Note: the PDK is modified. The flow below ran on IHP SG13G2 with a modified .lib file, in which the cells' delays, pin capacitances and power were randomly rescaled. The results are therefore not those of the original IHP SG13G2. The other PDK files (.lef, .gds, wire RC) are unchanged.

<file path="config.mk">
export PLATFORM = ihp-sg13g2
export DESIGN_NAME = fetch_pc_sequencer
export DESIGN_NICKNAME = d
export VERILOG_FILES = /design/src/rtl/fetch_pc_sequencer_pkg.sv /design/src/rtl/fetch_pc_sequencer_next_pc_sel.sv /design/src/rtl/fetch_pc_sequencer.sv
export SDC_FILE = /design/constraint.sdc
export NUM_CORES = 1
export LEC_CHECK = 0
export BUFFER_PORTS_ARGS = -buffer_cell sg13g2_buf_2
export CAP_MARGIN = 20
export CORE_UTILIZATION = 35
export CTS_BUF_LIST = sg13g2_buf_2 sg13g2_buf_4 sg13g2_buf_8
export DETAILED_ROUTE_END_ITERATION = 16
export LIB_FILES = /design/modified/sg13g2_stdcell_typ_1p20V_25C.lib
export PLACE_DENSITY = 0.56
export SETUP_SLACK_MARGIN = 0.4
export SLEW_MARGIN = 20
export SYNTH_ARGS = -nofsm -noshare
export SYNTH_HDL_FRONTEND = slang
export SYNTH_SLANG_ARGS = --single-unit
export TNS_END_PERCENT = 30
</file>
<file path="constraint.sdc">
create_clock -name clk -period 2.8 [get_ports clk]
set_input_delay 0.56 -clock clk [delete_from_list [all_inputs] [get_ports clk]]
set_output_delay 0.56 -clock clk [all_outputs]
set_load 0.05 [all_outputs]
</file>
<file path="src/rtl/fetch_pc_sequencer_pkg.sv">
// Shared fetch-sequencer types: FSM state encoding and default widths.
package fetch_pc_sequencer_pkg;

  localparam int unsigned PC_WIDTH_DEF = 32;

  typedef enum logic [1:0] {
    RESET,
    ISSUE,
    WAIT,
    HOLD
  } fetch_seq_e;

endpackage

</file>
<file path="src/rtl/fetch_pc_sequencer_next_pc_sel.sv">
// Next-PC select: redirect beats BTB prediction beats sequential PC+4.
module fetch_pc_sequencer_next_pc_sel
  import fetch_pc_sequencer_pkg::*;
#(
  parameter int unsigned PC_WIDTH = PC_WIDTH_DEF
) (
  input  logic                redirect_valid,
  input  logic [PC_WIDTH-1:0] redirect_pc,
  input  logic                btb_hit,
  input  logic [PC_WIDTH-1:0] btb_pc,
  input  logic [PC_WIDTH-1:0] pc,
  output logic [PC_WIDTH-1:0] next_pc
);

  always_comb begin
    next_pc = pc + PC_WIDTH'(4);
    priority case (1'b1)
      redirect_valid: next_pc = redirect_pc & ~PC_WIDTH'(3);
      btb_hit:        next_pc = btb_pc;
      default:        next_pc = pc + PC_WIDTH'(4);
    endcase
  end

endmodule

</file>
<file path="src/rtl/fetch_pc_sequencer.sv">
// Fetch sequencer: PC register, single-outstanding imem request FSM,
// stale-response drop and decode-facing output registers.
module fetch_pc_sequencer
  import fetch_pc_sequencer_pkg::*;
#(
  parameter int unsigned          PC_WIDTH     = PC_WIDTH_DEF,
  parameter logic [PC_WIDTH-1:0]  RESET_VECTOR = '0
) (
  input  logic                clk,
  input  logic                rst,
  output logic [PC_WIDTH-1:0] pc,
  input  logic                btbHit,
  input  logic [PC_WIDTH-1:0] btbPredictedPc,
  input  logic                redirectValid,
  input  logic [PC_WIDTH-1:0] redirectPc,
  input  logic                decodeStall,
  output logic                imemReq,
  output logic [PC_WIDTH-1:0] imemAddr,
  input  logic                imemReqReady,
  input  logic                imemRspValid,
  input  logic [31:0]         imemRspData,
  output logic                fetchValid,
  output logic [PC_WIDTH-1:0] fetchPc,
  output logic [31:0]         fetchInsn,
  output logic                fetchPredTaken
);

  fetch_seq_e          state_q, state_d;
  logic [PC_WIDTH-1:0] pc_q, pc_d;
  logic                drop_q, drop_d;
  logic                fv_q, fv_d;
  logic [PC_WIDTH-1:0] fpc_q, fpc_d;
  logic [31:0]         finsn_q, finsn_d;
  logic                fpred_q, fpred_d;
  logic [PC_WIDTH-1:0] sel_pc;
  logic                accept;
  logic                redir;

  fetch_pc_sequencer_next_pc_sel #(
    .PC_WIDTH(PC_WIDTH)
  ) u_sel (
    .redirect_valid(redirectValid),
    .redirect_pc   (redirectPc),
    .btb_hit       (btbHit),
    .btb_pc        (btbPredictedPc),
    .pc            (pc_q),
    .next_pc       (sel_pc)
  );

  assign accept = (state_q == ISSUE) && imemReqReady;
  assign redir  = redirectValid && (state_q != RESET);

  always_comb begin
    state_d = state_q;
    pc_d    = pc_q;
    drop_d  = drop_q;
    fv_d    = fv_q;
    fpc_d   = fpc_q;
    finsn_d = finsn_q;
    fpred_d = fpred_q;
    if (fv_q && !decodeStall) fv_d = 1'b0;
    unique case (state_q)
      RESET: state_d = ISSUE;
      ISSUE: begin
        // a response seen here can only be the stale one being dropped
        if (drop_q && imemRspValid) drop_d = 1'b0;
        if (accept) state_d = WAIT;
      end
      WAIT: begin
        if (imemRspValid) begin
          if (drop_q) begin
            drop_d  = 1'b0;
            state_d = ISSUE;
          end else begin
            fv_d    = 1'b1;
            fpc_d   = pc_q;
            finsn_d = imemRspData;
            fpred_d = btbHit;
            pc_d    = sel_pc;
            state_d = decodeStall ? HOLD : ISSUE;
          end
        end
      end
      HOLD: if (!decodeStall) state_d = ISSUE;
      default: state_d = RESET;
    endcase
    if (redir) begin
      pc_d    = sel_pc;
      fv_d    = 1'b0;
      fpc_d   = fpc_q;
      finsn_d = finsn_q;
      fpred_d = fpred_q;
      state_d = ISSUE;
      drop_d  = ((state_q == WAIT) && !imemRspValid) ||
                ((state_q == ISSUE) &&
                 (accept || (drop_q && !imemRspValid)));
    end
  end

  always_ff @(posedge clk) begin
    if (rst) begin
      state_q <= RESET;
      pc_q    <= RESET_VECTOR;
      drop_q  <= 1'b0;
      fv_q    <= 1'b0;
      fpc_q   <= '0;
      finsn_q <= '0;
      fpred_q <= 1'b0;
    end else begin
      state_q <= state_d;
      pc_q    <= pc_d;
      drop_q  <= drop_d;
      fv_q    <= fv_d;
      fpc_q   <= fpc_d;
      finsn_q <= finsn_d;
      fpred_q <= fpred_d;
    end
  end

  assign pc             = pc_q;
  assign imemReq        = (state_q == ISSUE);
  assign imemAddr       = pc_q;
  assign fetchValid     = fv_q;
  assign fetchPc        = fpc_q;
  assign fetchInsn      = finsn_q;
  assign fetchPredTaken = fpred_q;

endmodule

</file>
<file path="ihp-sg13g2_excerpts/config.mk">
# Excerpt of ihp-sg13g2/config.mk
# The design's config.mk overrides what is set with ?=.
export DONT_USE_CELLS += \
sg13g2_lgcp_1 \
sg13g2_sighold \
sg13g2_slgcp_1 \
sg13g2_dfrbp_2
export IO_PLACER_V ?= Metal2
export IO_PLACER_H ?= Metal3
export CORE_MARGIN ?= 17.5
export PLACE_DENSITY ?= 0.65
export MIN_ROUTING_LAYER    ?= Metal2
export MAX_ROUTING_LAYER    ?= Metal5
</file>
<file path="ihp-sg13g2_excerpts/tech.lef">
# Excerpt of ihp-sg13g2/lef/sg13g2_tech.lef
LAYER Metal2
  TYPE ROUTING ;
  DIRECTION VERTICAL ;
  PITCH 0.48 ;
  WIDTH 0.20 ;
END Metal2
LAYER Metal3
  TYPE ROUTING ;
  DIRECTION HORIZONTAL ;
  PITCH 0.42 ;
  WIDTH 0.20 ;
END Metal3
LAYER Metal4
  TYPE ROUTING ;
  DIRECTION VERTICAL ;
  PITCH 0.48 ;
  WIDTH 0.20 ;
END Metal4
LAYER Metal5
  TYPE ROUTING ;
  DIRECTION HORIZONTAL ;
  PITCH 0.42 ;
  WIDTH 0.20 ;
END Metal5
# Excerpt of ihp-sg13g2/lef/sg13g2_stdcell.lef
SITE CoreSite
  CLASS CORE ;
  SIZE 0.48 BY 3.78 ;
END CoreSite
</file>
<file path="ihp-sg13g2_excerpts/setRC.tcl">
# Excerpt of ihp-sg13g2/setRC.tcl
# Resistance in kohm and capacitance in pF, per um of wire. Final timing uses extracted values instead.
set_layer_rc -layer Metal2 -resistance 2.53519E-03 -capacitance 1.69121E-04
set_layer_rc -layer Metal3 -resistance 1.54329E-03 -capacitance 1.82832E-04
set_layer_rc -layer Metal4 -resistance 6.31424E-04 -capacitance 1.66454E-04
set_layer_rc -layer Metal5 -resistance 6.84051E-04 -capacitance 8.57431E-05
set_wire_rc -signal -resistance 2.07259E-03 -capacitance 1.73072E-04
set_wire_rc -clock -resistance 2.48603E-03 -capacitance 1.44812E-04
</file>
<file path="ihp-sg13g2_excerpts/modified/cells.lib">
/* Modified .lib (not the original IHP SG13G2 values) */
/* An excerpt, not the whole library; the values are the modified ones that the flow read. It holds,
   for a selection of cell families, the type with the most total area after synthesis of the first
   run. Some cells of the worst setup path after synthesis of the first run are included. Delay
   tables are given for some arcs of that path, cut to the rows and columns near its slews and
   loads. Where several tables fit an arc's edges, the slowest sets its delay; tables that set no
   delay on this path are left out. Further tables are examples, with their first few index points
   only. Other cells, attributes and tables are omitted. */
/* /design/modified/sg13g2_stdcell_typ_1p20V_25C.lib (modified) */
library (sg13g2_stdcell_typ_1p20V_25C) {
  delay_model : table_lookup;
  capacitive_load_unit (1,pf);
  leakage_power_unit : "1pW";
  time_unit : "1ns";
  voltage_unit : "1V";
  nom_voltage : 1.2;
  power_lut_template (POWER_7x7ds1) {
    variable_1 : input_transition_time;
    variable_2 : total_output_net_capacitance;
  }
  lu_table_template (TIMING_DELAY_7x7ds1) {
    variable_1 : input_net_transition;
    variable_2 : total_output_net_capacitance;
  }
  power_lut_template (passive_POWER_7x1ds1) {
    variable_1 : input_transition_time;
  }
  cell (sg13g2_a21oi_1) {
    area : 9.072;
    cell_leakage_power : 304.509;
    pin (Y) {
      direction : "output";
      function : "!((A1*A2)+B1)";
      timing () {
        related_pin : "A1";
        timing_sense : negative_unate;
        timing_type : combinational;
        cell_rise (TIMING_DELAY_7x7ds1) {
          index_1 ("0.0186, 0.0966, 0.174");
          index_2 ("0.001, 0.0234");
          values ( \
            "0.0581686, 0.221592", \
            "0.0900833, 0.261841", \
            "0.107553, 0.29568" \
          );
        }
      }
      internal_power () {
        related_pin : "B1";
        rise_power (POWER_7x7ds1) {
          index_1 ("0.0186, 0.0966");
          index_2 ("0.001, 0.0234, 0.039");
          values ( \
            "0.00321898, 0.00386123, 0.00380199", \
            "0.00313366, 0.00350401, 0.00357296" \
          );
        }
      }
    }
    pin (A1) {
      direction : "input";
      capacitance : 0.00253169;
      rise_capacitance : 0.00250817;
      fall_capacitance : 0.00255521;
    }
    pin (A2) {
      direction : "input";
      capacitance : 0.00256157;
      rise_capacitance : 0.00260049;
      fall_capacitance : 0.00252265;
    }
    pin (B1) {
      direction : "input";
      capacitance : 0.00241776;
      rise_capacitance : 0.00247699;
      fall_capacitance : 0.00235854;
    }
  }
  cell (sg13g2_and4_1) {
    area : 14.5152;
    cell_leakage_power : 431.422;
    pin (X) {
      direction : "output";
      function : "(A*B*C*D)";
      timing () {
        related_pin : "A";
        timing_sense : positive_unate;
        timing_type : combinational;
        cell_rise (TIMING_DELAY_7x7ds1) {
          index_1 ("0.0186, 0.0966, 0.174");
          index_2 ("0.001, 0.0234");
          values ( \
            "0.177501, 0.306774", \
            "0.224422, 0.354764", \
            "0.262743, 0.394516" \
          );
        }
      }
    }
    pin (A) {
      direction : "input";
      capacitance : 0.00265414;
      rise_capacitance : 0.00263917;
      fall_capacitance : 0.00266912;
    }
    pin (B) {
      direction : "input";
      capacitance : 0.00279528;
      rise_capacitance : 0.00283389;
      fall_capacitance : 0.00275667;
    }
    pin (C) {
      direction : "input";
      capacitance : 0.00279013;
      rise_capacitance : 0.00283917;
      fall_capacitance : 0.0027411;
    }
    pin (D) {
      direction : "input";
      capacitance : 0.00279905;
      rise_capacitance : 0.00285865;
      fall_capacitance : 0.00273943;
    }
  }
  cell (sg13g2_buf_1) {
    area : 7.2576;
    cell_leakage_power : 206.293;
    pin (X) {
      direction : "output";
      function : "A";
    }
    pin (A) {
      direction : "input";
      capacitance : 0.00230866;
      rise_capacitance : 0.00233858;
      fall_capacitance : 0.00227873;
    }
  }
  cell (sg13g2_buf_8) {
    area : 23.5872;
    pin (X) {
      direction : "output";
      function : "A";
      timing () {
        related_pin : "A";
        timing_sense : positive_unate;
        timing_type : combinational;
        cell_rise (TIMING_DELAY_7x7ds1) {
          index_1 ("0.174, 0.3294");
          index_2 ("0.001, 0.1872");
          values ( \
            "0.157307, 0.25836", \
            "0.204613, 0.311602" \
          );
        }
      }
    }
    pin (A) {
      direction : "input";
      capacitance : 0.0087371;
      rise_capacitance : 0.00888303;
      fall_capacitance : 0.00859117;
    }
  }
  cell (sg13g2_dfrbpq_1) {
    area : 48.9888;
    cell_leakage_power : 1291.61;
    pin (Q) {
      direction : "output";
      function : "IQ";
      timing () {
        related_pin : "CLK";
        timing_sense : non_unate;
        timing_type : rising_edge;
        cell_rise (TIMING_DELAY_7x7ds1) {
          index_1 ("0.0186, 0.0966");
          index_2 ("0.0234, 0.039, 0.0648, 0.108");
          values ( \
            "0.203832, 0.243682, 0.309803, 0.419781", \
            "0.238926, 0.278883, 0.344674, 0.454726" \
          );
        }
      }
    }
    pin (CLK) {
      direction : "input";
      capacitance : 0.00238192;
      rise_capacitance : 0.00255364;
      fall_capacitance : 0.00218159;
      internal_power () {
        rise_power (passive_POWER_7x1ds1) {
          index_1 ("0.0186, 0.0966, 0.174");
          values ( \
            "0.0153551, 0.0148181, 0.0148548" \
          );
        }
      }
    }
    pin (D) {
      direction : "input";
      capacitance : 0.00122087;
      rise_capacitance : 0.0012122;
      fall_capacitance : 0.00122956;
    }
    pin (RESET_B) {
      direction : "input";
      capacitance : 0.00437453;
      rise_capacitance : 0.00438307;
      fall_capacitance : 0.00436741;
    }
    ff (IQ,IQN) {
      clear : "RESET_B'";
      clocked_on : "CLK";
      next_state : "D";
    }
  }
  cell (sg13g2_inv_1) {
    area : 5.4432;
    cell_leakage_power : 82.5342;
    pin (Y) {
      direction : "output";
      function : "!(A)";
      timing () {
        related_pin : "A";
        timing_sense : negative_unate;
        timing_type : combinational;
        cell_rise (TIMING_DELAY_7x7ds1) {
          index_1 ("0.0186, 0.0966");
          index_2 ("0.001, 0.0234");
          values ( \
            "0.0267341, 0.110366", \
            "0.0517834, 0.165593" \
          );
        }
      }
    }
    pin (A) {
      direction : "input";
      capacitance : 0.00255203;
      rise_capacitance : 0.00259809;
      fall_capacitance : 0.00250598;
    }
  }
  cell (sg13g2_mux2_1) {
    area : 18.144;
    cell_leakage_power : 573.97;
    pin (X) {
      direction : "output";
      function : "(!S*A0)+(S*A1)";
      timing () {
        related_pin : "S";
        timing_sense : negative_unate;
        timing_type : combinational;
        when : "(A0 * !A1)";
        cell_rise (TIMING_DELAY_7x7ds1) {
          index_1 ("0.0966, 0.174, 0.3294");
          index_2 ("0.001, 0.0234, 0.039");
          values ( \
            "0.232226, 0.340406, 0.408573", \
            "0.264534, 0.372673, 0.440717", \
            "0.31039, 0.418629, 0.48677" \
          );
        }
      }
    }
    pin (A0) {
      direction : "input";
      capacitance : 0.00350349;
      rise_capacitance : 0.00355699;
      fall_capacitance : 0.00344998;
    }
    pin (A1) {
      direction : "input";
      capacitance : 0.00363461;
      rise_capacitance : 0.00368789;
      fall_capacitance : 0.00358132;
    }
    pin (S) {
      direction : "input";
      capacitance : 0.00636339;
      rise_capacitance : 0.0064217;
      fall_capacitance : 0.00630508;
    }
  }
  cell (sg13g2_nand2_1) {
    area : 7.2576;
    cell_leakage_power : 108.869;
    pin (Y) {
      direction : "output";
      function : "!(A*B)";
      internal_power () {
        related_pin : "B";
        rise_power (POWER_7x7ds1) {
          index_1 ("0.0186, 0.0966, 0.174");
          index_2 ("0.001, 0.0234, 0.039");
          values ( \
            "0.00272377, 0.00292979, 0.00289532", \
            "0.00251076, 0.00273971, 0.00274696", \
            "0.00267321, 0.0026536, 0.00270541" \
          );
        }
      }
    }
    pin (A) {
      direction : "input";
      capacitance : 0.00271277;
      rise_capacitance : 0.00275198;
      fall_capacitance : 0.00267357;
    }
    pin (B) {
      direction : "input";
      capacitance : 0.00279943;
      rise_capacitance : 0.00291027;
      fall_capacitance : 0.00268859;
    }
  }
  cell (sg13g2_nand4_1) {
    area : 10.8864;
    pin (Y) {
      direction : "output";
      function : "!(A*B*C*D)";
      timing () {
        related_pin : "C";
        timing_sense : negative_unate;
        timing_type : combinational;
        cell_fall (TIMING_DELAY_7x7ds1) {
          index_1 ("0.174, 0.3294");
          index_2 ("0.001, 0.0234");
          values ( \
            "0.176779, 0.450965", \
            "0.214901, 0.518387" \
          );
        }
      }
    }
    pin (A) {
      direction : "input";
      capacitance : 0.00269877;
      rise_capacitance : 0.00272832;
      fall_capacitance : 0.00266921;
    }
    pin (B) {
      direction : "input";
      capacitance : 0.00282972;
      rise_capacitance : 0.00292056;
      fall_capacitance : 0.00273887;
    }
    pin (C) {
      direction : "input";
      capacitance : 0.00284733;
      rise_capacitance : 0.00295011;
      fall_capacitance : 0.00274454;
    }
    pin (D) {
      direction : "input";
      capacitance : 0.00281938;
      rise_capacitance : 0.00293399;
      fall_capacitance : 0.00270477;
    }
  }
  cell (sg13g2_nor2_1) {
    area : 7.2576;
    cell_leakage_power : 108.63;
    pin (Y) {
      direction : "output";
      function : "!(A+B)";
    }
    pin (A) {
      direction : "input";
      capacitance : 0.00337515;
      rise_capacitance : 0.00334352;
      fall_capacitance : 0.00340679;
    }
    pin (B) {
      direction : "input";
      capacitance : 0.00324016;
      rise_capacitance : 0.00332197;
      fall_capacitance : 0.00315833;
    }
  }
  cell (sg13g2_nor4_2) {
    area : 21.7728;
    pin (Y) {
      direction : "output";
      function : "!(A+B+C+D)";
      timing () {
        related_pin : "A";
        timing_sense : negative_unate;
        timing_type : combinational;
        cell_rise (TIMING_DELAY_7x7ds1) {
          index_1 ("0.0186, 0.0966");
          index_2 ("0.001, 0.0468");
          values ( \
            "0.101196, 0.351364", \
            "0.124361, 0.375029" \
          );
        }
      }
    }
    pin (A) {
      direction : "input";
      capacitance : 0.00639236;
      rise_capacitance : 0.00631851;
      fall_capacitance : 0.00646619;
    }
    pin (B) {
      direction : "input";
      capacitance : 0.00634605;
      rise_capacitance : 0.00632679;
      fall_capacitance : 0.0063653;
    }
    pin (C) {
      direction : "input";
      capacitance : 0.00629599;
      rise_capacitance : 0.00632717;
      fall_capacitance : 0.00626481;
    }
    pin (D) {
      direction : "input";
      capacitance : 0.00614271;
      rise_capacitance : 0.00634773;
      fall_capacitance : 0.00593768;
    }
  }
  cell (sg13g2_o21ai_1) {
    area : 9.072;
    cell_leakage_power : 211.489;
    pin (Y) {
      direction : "output";
      function : "!((A1+A2)*B1)";
      timing () {
        related_pin : "B1";
        timing_sense : negative_unate;
        timing_type : combinational;
        when : "(!A1 * A2)";
        cell_fall (TIMING_DELAY_7x7ds1) {
          index_1 ("0.0186, 0.0966, 0.174");
          index_2 ("0.001, 0.0234");
          values ( \
            "0.0412189, 0.169318", \
            "0.0692802, 0.222622", \
            "0.0841813, 0.268188" \
          );
        }
      }
    }
    pin (A1) {
      direction : "input";
      capacitance : 0.00300068;
      rise_capacitance : 0.00308312;
      fall_capacitance : 0.00291824;
    }
    pin (A2) {
      direction : "input";
      capacitance : 0.00297313;
      rise_capacitance : 0.00313951;
      fall_capacitance : 0.00280676;
    }
    pin (B1) {
      direction : "input";
      capacitance : 0.00285657;
      rise_capacitance : 0.00293666;
      fall_capacitance : 0.00277648;
    }
  }
  cell (sg13g2_or2_1) {
    area : 9.072;
    cell_leakage_power : 276.897;
    pin (X) {
      direction : "output";
      function : "(A+B)";
      timing () {
        related_pin : "A";
        timing_sense : positive_unate;
        timing_type : combinational;
        cell_rise (TIMING_DELAY_7x7ds1) {
          index_1 ("0.0186, 0.0966, 0.174");
          index_2 ("0.001, 0.0234");
          values ( \
            "0.0569304, 0.123564", \
            "0.0944657, 0.161628", \
            "0.118672, 0.186713" \
          );
        }
      }
    }
    pin (A) {
      direction : "input";
      capacitance : 0.00207375;
      rise_capacitance : 0.00206581;
      fall_capacitance : 0.00208168;
    }
    pin (B) {
      direction : "input";
      capacitance : 0.00192958;
      rise_capacitance : 0.00197313;
      fall_capacitance : 0.00188603;
    }
  }
  cell (sg13g2_tiehi) {
    area : 7.2576;
    cell_leakage_power : 87.6798;
    pin (L_HI) {
      direction : "output";
      function : "1";
    }
  }
  cell (sg13g2_xnor2_1) {
    area : 14.5152;
    cell_leakage_power : 403.168;
    pin (Y) {
      direction : "output";
      function : "!(A^B)";
      timing () {
        related_pin : "A";
        timing_sense : non_unate;
        timing_type : combinational;
        cell_rise (TIMING_DELAY_7x7ds1) {
          index_1 ("0.0186, 0.0966, 0.174");
          index_2 ("0.001, 0.0234");
          values ( \
            "0.0739787, 0.253524", \
            "0.111435, 0.297273", \
            "0.134704, 0.335059" \
          );
        }
      }
    }
    pin (A) {
      direction : "input";
      capacitance : 0.00466609;
      rise_capacitance : 0.00469363;
      fall_capacitance : 0.00463854;
    }
    pin (B) {
      direction : "input";
      capacitance : 0.0042233;
      rise_capacitance : 0.00424098;
      fall_capacitance : 0.00420562;
    }
  }
}
</file>
# results with the modified .lib
* Word level (Yosys, flattened, before mapping)
Index checks and enable logic that the tools add are counted.
** Operators by class
- Multiplexer cells :: 21
- Equality and inequality tests :: 11
- Reduce and logical (&&, ||, !) cells :: 22
- Add/sub/neg operators :: 1
- Bitwise gates (word level) :: 2
** Operator list (count)
- 32-bit two-way mux :: 6
- 32-bit by 3-bit adder with 32-bit output (second input constant) :: 1
- 3-bit AND reduction :: 4
- 2-bit two-way mux :: 5
- 1-bit two-way mux :: 8
- 2-bit one-hot mux with 4 select lines :: 1
- 1-bit logical AND :: 7
- 3-bit by 1-bit inequality test with 1-bit output (second input constant) :: 2
- 3-bit inequality test (second input constant) :: 2
- 2-bit nonzero test :: 3
- 2-bit == test (second input constant) :: 2
- 2-bit by 1-bit inequality test with 1-bit output (second input constant) :: 2
- 2-bit inequality test (second input constant) :: 2
- 4-bit AND reduction :: 1
- 3-bit nonzero test :: 1
- 2-bit by 1-bit == test with 1-bit output (second input constant) :: 1
- 1-bit zero test :: 2
- 2-bit zero test :: 1
- 1-bit logical OR :: 2
- 1-bit NOT :: 2
- 1-bit one-hot mux with 2 select lines :: 1
- 2-bit OR reduction :: 1
** Storage, ports and cells
- Input bits :: 103
- Output and inout bits :: 131
- Bits in registers :: 101
- Logic and storage cells :: 65

* Longest topological paths before layout
Gate-level depths: netlist of the first run.
- Depth after elaboration :: 7
- Depth in mapped cells :: 8
- Gate-level depth less buffers :: 5

* Modules after synthesis
From an unflattened synthesis of the first run, not the netlist that was laid out.
** Second synthesis, totals
- Cells, all modules :: 700
- Area total of the unflattened synthesis :: 11359.3 um^2
** Modules (own cells, without submodules)
- fetch_pc_sequencer :: area each 8946.8 um^2, instances 1, cells an instance 454, seq. area each 4947.9 um^2
- fetch_pc_sequencer_next_pc_sel :: area each 2412.5 um^2, instances 1, cells an instance 246, seq. area each 0.0 um^2

* Least setup slack after synthesis of the first run
OpenSTA, ideal clock, no wires.
- Kind :: register to register
- Start :: register pc_q[9], in the netlist imemAddr[9]
- End :: register pc_q[29], in the netlist imemAddr[29]
- Path slack :: 1024 ps
- Period minus slack after synthesis :: 1776 ps
- Buffers on the path :: 2
- Arrival :: 1656 ps
- Stages on the path, launching flop included :: 8
- Setup time :: 121 ps
- Data required time :: 2679 ps
- Cell sequence :: dfrbpq_1 > buf_8 > nand4_1 > buf_2 > nor4_2 > nand4_1 > mux2_1 > o21ai_1
** On the way
- Longest elaborated chain between the ends :: 7
** Ends and longest elaborated chain
- start, declared :: line fetch_pc_sequencer.sv:29 : logic [PC_WIDTH-1:0] pc_q, pc_d;
- start signal, assigned :: line fetch_pc_sequencer.sv:111 : pc_q <= pc_d;
- 32-bit by 3-bit adder with 32-bit output * :: line fetch_pc_sequencer_next_pc_sel.sv:20 : default: next_pc = pc + PC_WIDTH'(4);
- 32-bit two-way mux * (2 in series) :: line fetch_pc_sequencer_next_pc_sel.sv:17 : priority case (1'b1)
- 32-bit two-way mux :: line fetch_pc_sequencer.sv:71 : if (drop_q) begin
- 32-bit two-way mux :: line fetch_pc_sequencer.sv:70 : if (imemRspValid) begin
- 32-bit two-way mux :: line fetch_pc_sequencer.sv:62 : unique case (state_q)
- 32-bit two-way mux * :: line fetch_pc_sequencer.sv:87 : if (redir) begin
Every way passes the cells marked *; elsewhere a longest branch is shown, timed or not. The select of a mux whose other input is x is not followed.
A chain may end at the register's enable or synchronous reset.

* Final worst setup path of the first run
- Start :: register pc_q[11], in the netlist imemAddr[11]
- End :: register pc_q[29], in the netlist imemAddr[29]
Same word-level chain as after synthesis.

* The excerpt's cells in the synthesized netlist of the first run
** Instances and area
- dfrbpq_1 :: count 101, area of all instances 4947.9 um^2
- nand2_1 :: count 168, area of all instances 1219.3 um^2
- a21oi_1 :: count 105, area of all instances 952.6 um^2
- buf_1 :: count 77, area of all instances 558.8 um^2
- o21ai_1 :: count 30, area of all instances 272.2 um^2
- mux2_1 :: count 12, area of all instances 217.7 um^2
- nand4_1 :: count 17, area of all instances 185.1 um^2
- nor2_1 :: count 25, area of all instances 181.4 um^2
- inv_1 :: count 17, area of all instances 92.5 um^2
- and4_1 :: count 6, area of all instances 87.1 um^2
- buf_8 :: count 2, area of all instances 47.2 um^2
- nor4_2 :: count 2, area of all instances 43.5 um^2
- or2_1 :: count 3, area of all instances 27.2 um^2
- xnor2_1 :: count 1, area of all instances 14.5 um^2
- tiehi :: count 1, area of all instances 7.3 um^2
- types not in the excerpt (16) :: count 149, area of all instances 1555.7 um^2
- total :: count 716, area of all instances 10410.0 um^2

* Worst setup path after synthesis of the first run, arc by arc
OpenSTA, ideal clock, no wires.
** Launch
- Kind :: register to register
- Launch clock arrival :: 0.0000 ns
** Arcs
- dfrbpq_1 :: timing arc CLK -> Q, transitions rise -> rise, input transition 0.0000 ns, load capacitance 0.0612 pF, arc delay 0.2923 ns, output arrival 0.2923 ns
- buf_8 :: timing arc A -> X, transitions rise -> rise, input transition 0.2343 ns, load capacitance 0.0224 pF, arc delay 0.1875 ns, output arrival 0.4798 ns
- nand4_1 :: timing arc A -> Y, transitions rise -> fall, input transition 0.0462 ns, load capacitance 0.0026 pF, arc delay 0.1146 ns, output arrival 0.5944 ns
- buf_2 :: timing arc A -> X, transitions fall -> fall, input transition 0.1422 ns, load capacitance 0.0243 pF, arc delay 0.1914 ns, output arrival 0.7859 ns
- nor4_2 :: timing arc A -> Y, transitions fall -> rise, input transition 0.0702 ns, load capacitance 0.0276 pF, arc delay 0.2622 ns, output arrival 1.0480 ns
- nand4_1 :: timing arc C -> Y, transitions rise -> fall, input transition 0.2720 ns, load capacitance 0.0063 pF, arc delay 0.2701 ns, output arrival 1.3182 ns
- mux2_1 :: timing arc S -> X, transitions fall -> rise, input transition 0.2031 ns, load capacitance 0.0029 pF, arc delay 0.2825 ns, output arrival 1.6007 ns
- o21ai_1 :: timing arc B1 -> Y, transitions rise -> fall, input transition 0.0532 ns, load capacitance 0.0012 pF, arc delay 0.0551 ns, output arrival 1.6557 ns
** End of the path
- Arrival :: 1.6557 ns
- Data required time :: 2.6793 ns
- Path slack :: 1.0236 ns

# results with the modified .lib
==> metrics.yaml, run 1 <==
cts.sinks: 101
skew_ns: 0.00693
synth_comb_area_leader: "simple AND/OR/NAND/NOR gates"
maxCapViolCount: 0
port_buffers: 231
cts_hold_buf: 0
p_int_mw: 3.49
syn-instance-count: 716
die_area_mm2: 0.0430
path_clk_slew_ns: 0.05
dp_slack_ns: 0.495
fin_crit_ns: 2.04
final_cell_mix: "buf_2, nand2_1, a21oi_1"
nFillCells: 1849
p_clk_frac: 0.224
cts.htree.levels: 4
path_cells: "nand4_1 -> nor4_2 -> buf_1 -> nand4_1 -> mux2_1 -> o21ai_1"
layout-drive-gt1-share: 0.239
synth-xor-area-share: 0.00139
period_share: 0.729
crit_path_top_delay_cell: "nand4_1"
grt_use_total: 0.0903
grt_max_degree: 17
cp_data_required_time_ns: 3.02
hold_viol: 0
yosysSeqAreaShare: 0.475
layout_commonest_cell: "buf_2"
synth_seq_cells: 101
syn_area_mm2: 0.0104
ir_drop_v: 0.00435
seqPwrFrac: 0.677
clock_latency_ns: 0.34
drt_iter0_drc: 230
diodes: 0
status: "complete, but fails checks"
synthSimpleGateAreaFrac: 0.249
final_nets: 1162
relSlewSlack: 0.805
wirelength_um: 29400
drv_fanout: 1
area_growth_syn_to_layout_pct: 30.5
io_pins: 234
clock_path_buffers: 2
cp_common_cell: "nand4_1"
ys_top_cells_by_area: "dfrbpq_1, nand2_1, a21oi_1"
top_usage_layer: "Metal2"
use_metal3: 0.144
p_leak_nw: 1640
synth-main-ff-cell: "dfrbpq_1"
dp_hpwl_um: 23900
cp_max_fo: 8
muxShareOfSynthArea: 0.0209
core_mm2: 0.0292
start_kind: "register"
maxSlewViolCount: 0
violations: "fanout limit"
hold_class: "register to register"
ys_warn_count: 1
slowest_delay_ns: 0.49
synth_cell_types: 31
netSwitchingFraction: 0.155
synth.top_cell.area_share: 0.475
die_h_um: 207
crit_type: "register to register"
worstMarginPinSlew_ns: 0.488
wl_metal3_um: 13300
fp.dieW_um: 207
cts_tree: "built"
arrival_ns: 2.26
crit_family: "simple AND/OR/NAND/NOR gates"
numCtsBuffers: 17
powerDensity_mw_per_mm2: 304
cp_num_buf_inv: 1
drc: 0
grt_pass1_vias: 6106
use_metal2: 0.224
post-cts-setup-buffers: 0
wl_metal4_um: 680
vias_per_cell: 5.51
netSwitchingPower_uw: 640
critPathCaptureType: "register"
route.vias.total: 5888
layout_setup_ws_ns: 0.759
rsz0062_at_grt: "false"
antenna_found_initial: 0
synth-compound-area-share: 0.169
wl_metal2_um: 15400
setup_tns_ns: 0
grtUsagemetal4: 0.000620
firstDrtPassIters: 5
setup_viol: 0
combPwrFrac: 0.099
gr-total-overflow: 0
initial_core_util: 0.356
fmax_mhz: 490
avgRoutedWirePerCell_um: 27.5
synth_area_leader_cell: "dfrbpq_1"
rows: 45
cts_resized: 0
gp_congestion: 0.545
tapCellCount: 0
grt_pass1_wl_um: 43400
drt.antenna.violating_nets: 0
clockRootBuffer: "buf_8"
syn_avg_cell_area_um2: 14.5
worst paths after layout:
| check | to | cells past startpoint | start | slack [ns] |
|---|---|---|---|---|
| max | imemAddr[29]$_SDFFE_PP0P_ | 6 | imemAddr[11]$_SDFFE_PP0P_ | 0.76 |
| max reg2reg | imemAddr[29]$_SDFFE_PP0P_ | 6 | imemAddr[11]$_SDFFE_PP0P_ | 0.76 |
| min | fetchInsn[26]$_SDFFE_PP0P_ | 2 | fetchInsn[26]$_SDFFE_PP0P_ | 0.31 |
| min reg2reg | fetchInsn[26]$_SDFFE_PP0P_ | 2 | fetchInsn[26]$_SDFFE_PP0P_ | 0.31 |
stage by stage:
| step | area [µm²] | utilization | hold slack [ns] | instances | total power, mW |
|---|---|---|---|---|---|
| 6_report | 13600 | 0.465 | 0.312 | 1068 | 4.13 |
| 5_1_grt | 13600 | 0.465 | 0.328 | 1068 | 4.25 |
| 4_1_cts | 13600 | 0.465 | 0.313 | 1068 | 4.16 |
| 3_5_place_dp | 13100 | 0.449 | 0.301 | 1040 | 3.24 |
| 3_3_place_gp | 13100 | 0.449 | 0.297 | 1040 | 3.24 |
| 2_1_floorplan | 11100 | - | 0.404 | 816 | 3.09 |
Yosys cell counts, types with 8 or more instances:
library cell	number
mux2_1	12
nand3_1	19
nand4_1	17
nand2b_1	13
buf_1	77
a21o_1	11
nor4_1	9
nor3_1	20
dfrbpq_1	101
a22oi_1	27
nor2b_1	8
buf_2	16
a21oi_1	105
nand2_1	168
o21ai_1	30
inv_1	17
nor2_1	25
layer usage:
layer | vias to the layer above | share of wire
Metal5 | - | 0.00082
Metal4 | 7 | 0.023
Metal3 | 108 | 0.45
Metal2 | 2660 | 0.52
Metal1 | 3113 | -
logic make-up after synthesis:
logic type | count (synthesis)
multiplexers | 12
other | 1
buffers and inverters | 114
AND/OR/NAND/NOR | 307
AO/OA/AOI/OAI | 180
XOR/XNOR | 1
flip-flops | 101
tightest hold or removal path: cells and delay by family, from the launching register on:
family          cells  cell delay [ns]
compound gates      1             0.07
flops               1             0.17
simple gates        1             0.05
power by group through the flow:
stage,clock network (mW),registers [mW],logic (mW)
after floorplan,0,2.87,0.216
after global placement,0,2.83,0.409
after detailed placement,0,2.83,0.409
after CTS,0.951,2.80,0.410
after global routing,1.01,2.80,0.443
final,0.926,2.80,0.409
state kept, by name, summed over array words and instances (netlist names):
| signal | count |
|---|---|
| imemAddr | 32 |
| fetchInsn | 32 |
| fetchValid | 1 |
| fetchPc | 32 |
| drop_q | 1 |
| fetchPredTaken | 1 |
| state_q | 2 |
final cells by class:
cell class	instances	area [µm²]	share of cell area
tie cells	101	733	0.0539
inverters	17	92.5	0.00681
repair buffers	321	2770	0.204
flip-flops and latches	101	4950	0.364
multi-input cells	500	4580	0.337
clock inverters	11	59.9	0.00441
clock buffers	17	401	0.0295
Note: power is estimated with default switching activity, not from simulation.
==> run 2, diff against run 1 <==
--- a/config.mk
+++ b/config.mk
@@ -5,13 +5,14 @@
 export SDC_FILE = /design/constraint.sdc
 export NUM_CORES = 1
 export LEC_CHECK = 0
+export ABC_AREA = 1
 export BUFFER_PORTS_ARGS = -buffer_cell sg13g2_buf_2
 export CAP_MARGIN = 20
 export CORE_UTILIZATION = 35
 export CTS_BUF_LIST = sg13g2_buf_2 sg13g2_buf_4 sg13g2_buf_8
 export DETAILED_ROUTE_END_ITERATION = 16
 export LIB_FILES = /design/modified/sg13g2_stdcell_typ_1p20V_25C.lib
-export PLACE_DENSITY = 0.56
+export PLACE_DENSITY = 0.57
 export SETUP_SLACK_MARGIN = 0.4
 export SLEW_MARGIN = 20
 export SYNTH_ARGS = -nofsm -noshare
==> constraint.sdc (replaced) <==
create_clock -name clk -period 2.1 [get_ports clk]
set_input_delay 0.42 -clock clk [delete_from_list [all_inputs] [get_ports clk]]
set_output_delay 0.42 -clock clk [all_outputs]
set_load 0.05 [all_outputs]
# results with the modified .lib
==> run 2 against run 1 <==
The flow finishes with violations (fanout limit, setup timing); final cell count down 2.5%; routed wire length down 14%; largest cell class unchanged; critical path type unchanged; highest routed layer is now Metal4; clock skew up 0.0012 ns.
==> metrics.yaml, run 2 <==
status: "complete, but fails checks"
violations: "fanout limit, setup timing"
path_cells: "inv_1 -> nor4_2 -> nand3_1 -> buf_2 -> nor4_2 -> buf_1 -> buf_1 -> buf_1 -> buf_1 -> buf_1 -> buf_1 -> buf_1 -> buf_1 -> buf_2 -> o21ai_1 -> a221oi_1"
final_nets: 1135  # -2.3%
synth_area_leader_cell: "dfrbpq_1"
layout_setup_ws_ns: -0.0810  # -0.840 ns
grt_max_degree: 17  # unchanged
clock_path_buffers: 2  # unchanged
core_mm2: 0.0268  # -8.2%
ys_top_cells_by_area: "dfrbpq_1, nor2_1, nor3_1"
synth-main-ff-cell: "dfrbpq_1"
drc: 0  # unchanged
drv_fanout: 1  # unchanged
cp_common_cell: "buf_1"
fin_crit_ns: 2.18  # +0.140 ns
cp_max_fo: 3  # -5
wl_metal3_um: 12200  # -8.4%
dp_slack_ns: 0.0249  # -0.470 ns
p_total_mw: 6.87  # +66%
route.vias.total: 5254  # -11%
synthTopCellsByCount: "nor2_1, dfrbpq_1, nor3_1"
relSlewSlack: 0.878  # +0.0729
maxCapViolCount: 0  # unchanged
avgRoutedWirePerCell_um: 24.4  # -11%
synth.most_common_cell: "nor2_1"
hold_ws_ns: 0.284  # -0.0274 ns
die_h_um: 201  # -3.2%
dp_hpwl_um: 20700  # -13%
grtUsagemetal4: 0  # -0.000620
cp_num_buf_inv: 11  # +10
regArea_mm2: 0.00496  # +0.18%
use_metal3: 0.141  # -0.00298
hold_viol: 0  # unchanged
period_share: 1.04  # +0.310
worstMarginPinSlew_ns: 0.305  # -0.183 ns
fp.dieW_um: 201  # -3.2%
gp_congestion: 0.587  # +7.8%
clockRootBuffer: "buf_8"
path_clk_slew_ns: 0.04  # about the same
start_kind: "register"
ys_warn_count: 1  # unchanged
rsz0062_at_grt: "true"
nFillCells: 1654  # -11%
vias_per_cell: 5.05  # -8.5%
crit_family: "buffers and inverters"
drt_iter0_drc: 165  # -28%
cp_data_required_time_ns: 2.28  # -0.74 ns
top_usage_layer: "Metal2"
p_leak_nw: 1440  # -13%
grt_pass1_vias: 5567  # -8.8%
syn-instance-count: 654  # -8.7%
ir_drop_v: 0.00599  # +38%
rows: 43  # -4.4%
numCtsBuffers: 17  # unchanged
fmax_mhz: 459  # -6.4%
powerDensity_mw_per_mm2: 515  # +69%
io_pins: 234  # unchanged
syn_avg_cell_area_um2: 14.7  # +1.2%
die_area_mm2: 0.0403  # -6.3%
maxSlewViolCount: 0  # unchanged
hold_class: "primary input to register"
initial_core_util: 0.359  # +0.00246
slowest_delay_ns: 0.18  # -0.31 ns
drt.antenna.violating_nets: 0  # unchanged
wl_metal2_um: 13000  # -16%
gr-total-overflow: 0  # unchanged
setup_viol: 1  # +1
clock_latency_ns: 0.33  # about the same
final_cell_mix: "buf_2, nor2_1, tiehi"
grt_pass1_wl_um: 37600  # -13%
crit_type: "register to register"
synth_seq_cells: 101  # unchanged
antenna_found_initial: 0  # unchanged
layout_commonest_cell: "buf_2"
wl_metal4_um: 213  # -69%
cts_tree: "built"
multi_input_area_mm2: 0.00388  # -15%
cts.htree.levels: 4  # unchanged
layout-drive-gt1-share: 0.316  # +0.0773
firstDrtPassIters: 4  # -1
tapCellCount: 0  # unchanged
cts_hold_buf: 0  # unchanged
syn_area_mm2: 0.00963  # -7.5%
synth_cell_types: 23  # -26%
port_buffers: 231  # unchanged
arrival_ns: 2.36  # +0.10 ns
yosysSeqAreaShare: 0.514  # +0.0388
skew_ns: 0.00808  # +0.00115 ns
crit_path_top_delay_cell: "a221oi_1"
area_growth_syn_to_layout_pct: 38.5
wirelength_um: 25400  # -14%
grt_use_total: 0.0822  # -0.00809
synth.top_cell.area_share: 0.514  # +0.0388
cts.sinks: 101  # unchanged
use_metal2: 0.192  # -0.0320
critPathCaptureType: "register"
diodes: 0  # unchanged
==> run 2: routing by layer <==
layer | share of wire | vias up
Metal5 | 0 | -
Metal1 | - | 2895
Metal3 | 0.48 | 38
Metal2 | 0.51 | 2321
Metal4 | 0.0084 | 0
==> run 2: per-stage QoR <==
step,utilization,std cells,TNS [ns],area [µm²]
2_1_floorplan,-,754,-0.181,10400
3_3_place_gp,0.469,995,0,12600
3_5_place_dp,0.470,997,0,12600
4_1_cts,0.490,1035,0,13200
5_1_grt,0.497,1041,-2.52,13300
6_report,0.497,1041,-0.0810,13300
==> run 2: tightest hold or removal path, delay by kind of cell <==
| kind | cells | cell delay, ns |
|---|---|---|
| buffers and inverters | 1 | 0.08 |
| AND/OR/NAND/NOR | 2 | 0.08 |
==> run 2: worst paths after layout <==
check | startpoint | end | slack [ns] | cells past startpoint
worst min-delay path | imemRspData[25] | fetchInsn[25]$_SDFFE_PP0P_ | 0.28 | 3
worst max register to register | imemAddr[5]$_SDFFE_PP0P_ | imemAddr[12]$_SDFFE_PP0P_ | -0.08 | 16
worst max-delay path | imemAddr[5]$_SDFFE_PP0P_ | imemAddr[12]$_SDFFE_PP0P_ | -0.08 | 16
worst min register to register | fetchInsn[28]$_SDFFE_PP0P_ | fetchInsn[28]$_SDFFE_PP0P_ | 0.29 | 2
==> run 2: repair_timing <==
item	in CTS	in global routing
pin swaps	1	10
endpoints found under the setup margin	49	78
setup buffers	10	6
gates resized for setup	5	28
==> run 2: cell families after synthesis <==
kind of cell / Yosys count / synth area share
compound gates: 84 / 0.101
buf+inv: 131 / 0.0890
flops: 101 / 0.514
other cells: 1 / 0.000754
simple gates: 337 / 0.295
==> run 2: power breakdown <==
group          internal, mW  switching, mW
Sequential             3.99          0.136
Combinational         0.516          0.994
Clock                 0.757          0.470
Total                  5.27           1.60
==> run 2: layout make-up <==
type / instances / share of cell area
Clock inverter: 11 / 0.00449
Inverter: 61 / 0.0265
Timing Repair Buffer: 329 / 0.221
Multi-Input combinational cell: 421 / 0.291
Clock buffer: 17 / 0.0301
Sequential cell: 101 / 0.372
Tie cell: 101 / 0.0550
==> run 3, diff against run 2 <==
--- a/config.mk
+++ b/config.mk
@@ -10,10 +10,12 @@
 export CAP_MARGIN = 20
 export CORE_UTILIZATION = 35
 export CTS_BUF_LIST = sg13g2_buf_2 sg13g2_buf_4 sg13g2_buf_8
+export CTS_CLUSTER_DIAMETER = 80
 export DETAILED_ROUTE_END_ITERATION = 16
 export LIB_FILES = /design/modified/sg13g2_stdcell_typ_1p20V_25C.lib
 export PLACE_DENSITY = 0.57
 export SETUP_SLACK_MARGIN = 0.4
+export SKIP_CTS_REPAIR_TIMING = 1
 export SLEW_MARGIN = 20
 export SYNTH_ARGS = -nofsm -noshare
 export SYNTH_HDL_FRONTEND = slang
# results with the modified .lib
==> run 3 against run 2 <==
The flow finishes with violations (fanout limit); highest routed layer unchanged; non-clock buffer count decreased by 10; final area decreased by 0.86%; combinational power is essentially flat; largest power group unchanged; hold slack about the same; final cell count is 0.96% lower; total power is essentially flat; worst setup slack improved by 0.090 ns; clock power hardly changed.
==> metrics.yaml, run 3 (synthesis gave the netlist of run 2 again) <==
status: "complete, but fails checks"
violations: "fanout limit"
tapCellCount: 0  # unchanged
clock_latency_ns: 0.33  # about the same
drt.antenna.violating_nets: 0  # unchanged
rrSetupSlack_ns: 0.009  # +0.09 ns
vias_per_cell: 5.09  # +0.76%
stdcell_count: 1031  # -0.96%
avgRoutedWirePerCell_um: 24.4  # +0.28%
final_cell_mix: "buf_2, nor2_1, tiehi"
gp_congestion: 0.587  # unchanged
grt_max_degree: 17  # unchanged
grt_pass1_vias: 5537  # -0.54%
firstDrtPassIters: 4  # unchanged
drt_iter0_drc: 190  # +15%
hold_ws_ns: 0.284  # -0.000380 ns
cts_tree: "built"
antenna_found_initial: 0  # unchanged
path_cells: "inv_1 -> nor4_2 -> nand3_1 -> buf_2 -> nor4_2 -> nand2_2 -> nor4_2 -> nand2_2 -> nor3_2 -> nand2_2 -> buf_8 -> nor3_2 -> nor2_1 -> nor3_2 -> nor3_1 -> nor3_1"
dpl_cell_area_mm2: 0.0126  # unchanged
layout-drive-gt1-share: 0.312  # -0.00372
path_clk_slew_ns: 0.05  # about the same
crit_path_top_delay_cell: "dfrbpq_2"
fmax_mhz: 478  # +4.3%
wl_metal3_um: 12200  # about the same
crit_type: "register to register"
maxSlewViolCount: 0  # unchanged
port_buffers: 231  # unchanged
skew_ns: 0.00846  # +0.000372 ns
final_nets: 1125  # -0.88%
placedCellCount: 997  # unchanged
slowest_delay_ns: 0.17  # about the same
wl_metal4_um: 383  # +80%
setup_tns_ns: 0  # +0.0810 ns
ir_drop_v: 0.00613  # +2.5%
dp_hpwl_um: 20700  # unchanged
area_growth_syn_to_layout_pct: 37.3
cp_data_required_time_ns: 2.30  # +0.02 ns
numCtsBuffers: 17  # unchanged
cp_num_buf_inv: 3  # -8
setup_viol: 0  # -1
clockRootBuffer: "buf_8"
relSlewSlack: 0.875  # -0.00326
fp.dieW_um: 201  # unchanged
p_leak_nw: 1440  # +0.36%
layout_commonest_cell: "buf_2"
initial_core_util: 0.359  # unchanged
io_pins: 234  # unchanged
hold_viol: 0  # unchanged
drc: 0  # unchanged
period_share: 0.996  # -0.0430
wl_metal2_um: 12600  # -2.7%
gr-total-overflow: 0  # unchanged
rows: 43  # unchanged
critPathCaptureType: "register"
fin_crit_ns: 2.09  # -0.0903 ns
cts.sinks: 101  # unchanged
grt_use_total: 0.0816  # -0.000562
crit_family: "simple AND/OR/NAND/NOR gates"
top_layer: "Metal4"
p_total_mw: 6.86  # about the same
cp_max_fo: 3  # unchanged
rsz0062_at_grt: "true"
cts.htree.levels: 4  # unchanged
worstMarginPinSlew_ns: 0.314  # +0.00817 ns
drv_fanout: 1  # unchanged
route.vias.total: 5243  # -0.21%
core_mm2: 0.0268  # unchanged
stdcell_area_mm2: 0.0132  # -0.86%
arrival_ns: 2.30  # -0.06 ns
wirelength_um: 25200  # -0.68%
hold_class: "primary input to register"
diodes: 0  # unchanged
powerDensity_mw_per_mm2: 519  # +0.78%
clock_path_buffers: 2  # unchanged
start_kind: "register"
die_h_um: 201  # unchanged
maxCapViolCount: 0  # unchanged
grt_pass1_wl_um: 37300  # -0.81%
die_area_mm2: 0.0403  # unchanged
==> run 3: cell count changes in the layout (fill, tap and decap cells not counted), moves of 3 or more <==
cell	previous run	this run
buf_1	65	62
buf_2	254	251
buf_4	7	4
nor3_1	87	84
nor3_2	13	16
==> run 3: worst reg2reg max path, stage delays in order (launching register included) <==
cell,delay (ns)
dfrbpq_2,0.17
inv_1,0.06
nor4_2,0.16
nand3_1,0.14
buf_2,0.16
nor4_2,0.12
nand2_2,0.13
nor4_2,0.14
nand2_2,0.16
nor3_2,0.10
nand2_2,0.13
buf_8,0.15
nor3_2,0.09
nor2_1,0.06
nor3_2,0.09
nor3_1,0.05
nor3_1,0.07
==> run 3: final cells by class <==
class / count / area, µm²
Fill cell: 1664 / 13600
Sequential cell: 101 / 4960
Multi-Input combinational cell: 421 / 3890
Timing Repair Buffer: 319 / 2830
Tie cell: 101 / 733
Clock buffer: 17 / 401
Inverter: 61 / 341
Clock inverter: 11 / 59.9
==> run 3: path summary, 6_finish.rpt <==
check / start / end / depth (start not counted)
worst min register to register: fetchInsn[28]$_SDFFE_PP0P_ / fetchInsn[28]$_SDFFE_PP0P_ / 2
worst max register to register: imemAddr[5]$_SDFFE_PP0P_ / imemAddr[23]$_SDFFE_PP0P_ / 16
worst min-delay path: imemRspData[25] / fetchInsn[25]$_SDFFE_PP0P_ / 3
worst max-delay path: imemAddr[5]$_SDFFE_PP0P_ / imemAddr[23]$_SDFFE_PP0P_ / 16
==> run 3: routing by layer <==
layer,vias to the layer above,GRT usage
Metal4,0,0
Metal1,2875,-
Metal5,-,0
Metal2,2310,0.190
Metal3,58,0.141
==> run 3: through the flow <==
stage | utilization | worst slack, ns
3_3_place_gp | 0.469 | 0.0439
6_report | 0.492 | 0.00934
3_5_place_dp | 0.470 | 0.0249
4_1_cts | 0.487 | 0.00550
5_1_grt | 0.492 | -0.235
2_1_floorplan | - | -0.0485
==> run 3: report_power, final <==
group / switching (mW) / internal (mW)
registers: 0.134 / 3.99
clock network: 0.469 / 0.757
logic: 0.996 / 0.511
total: 1.60 / 5.26
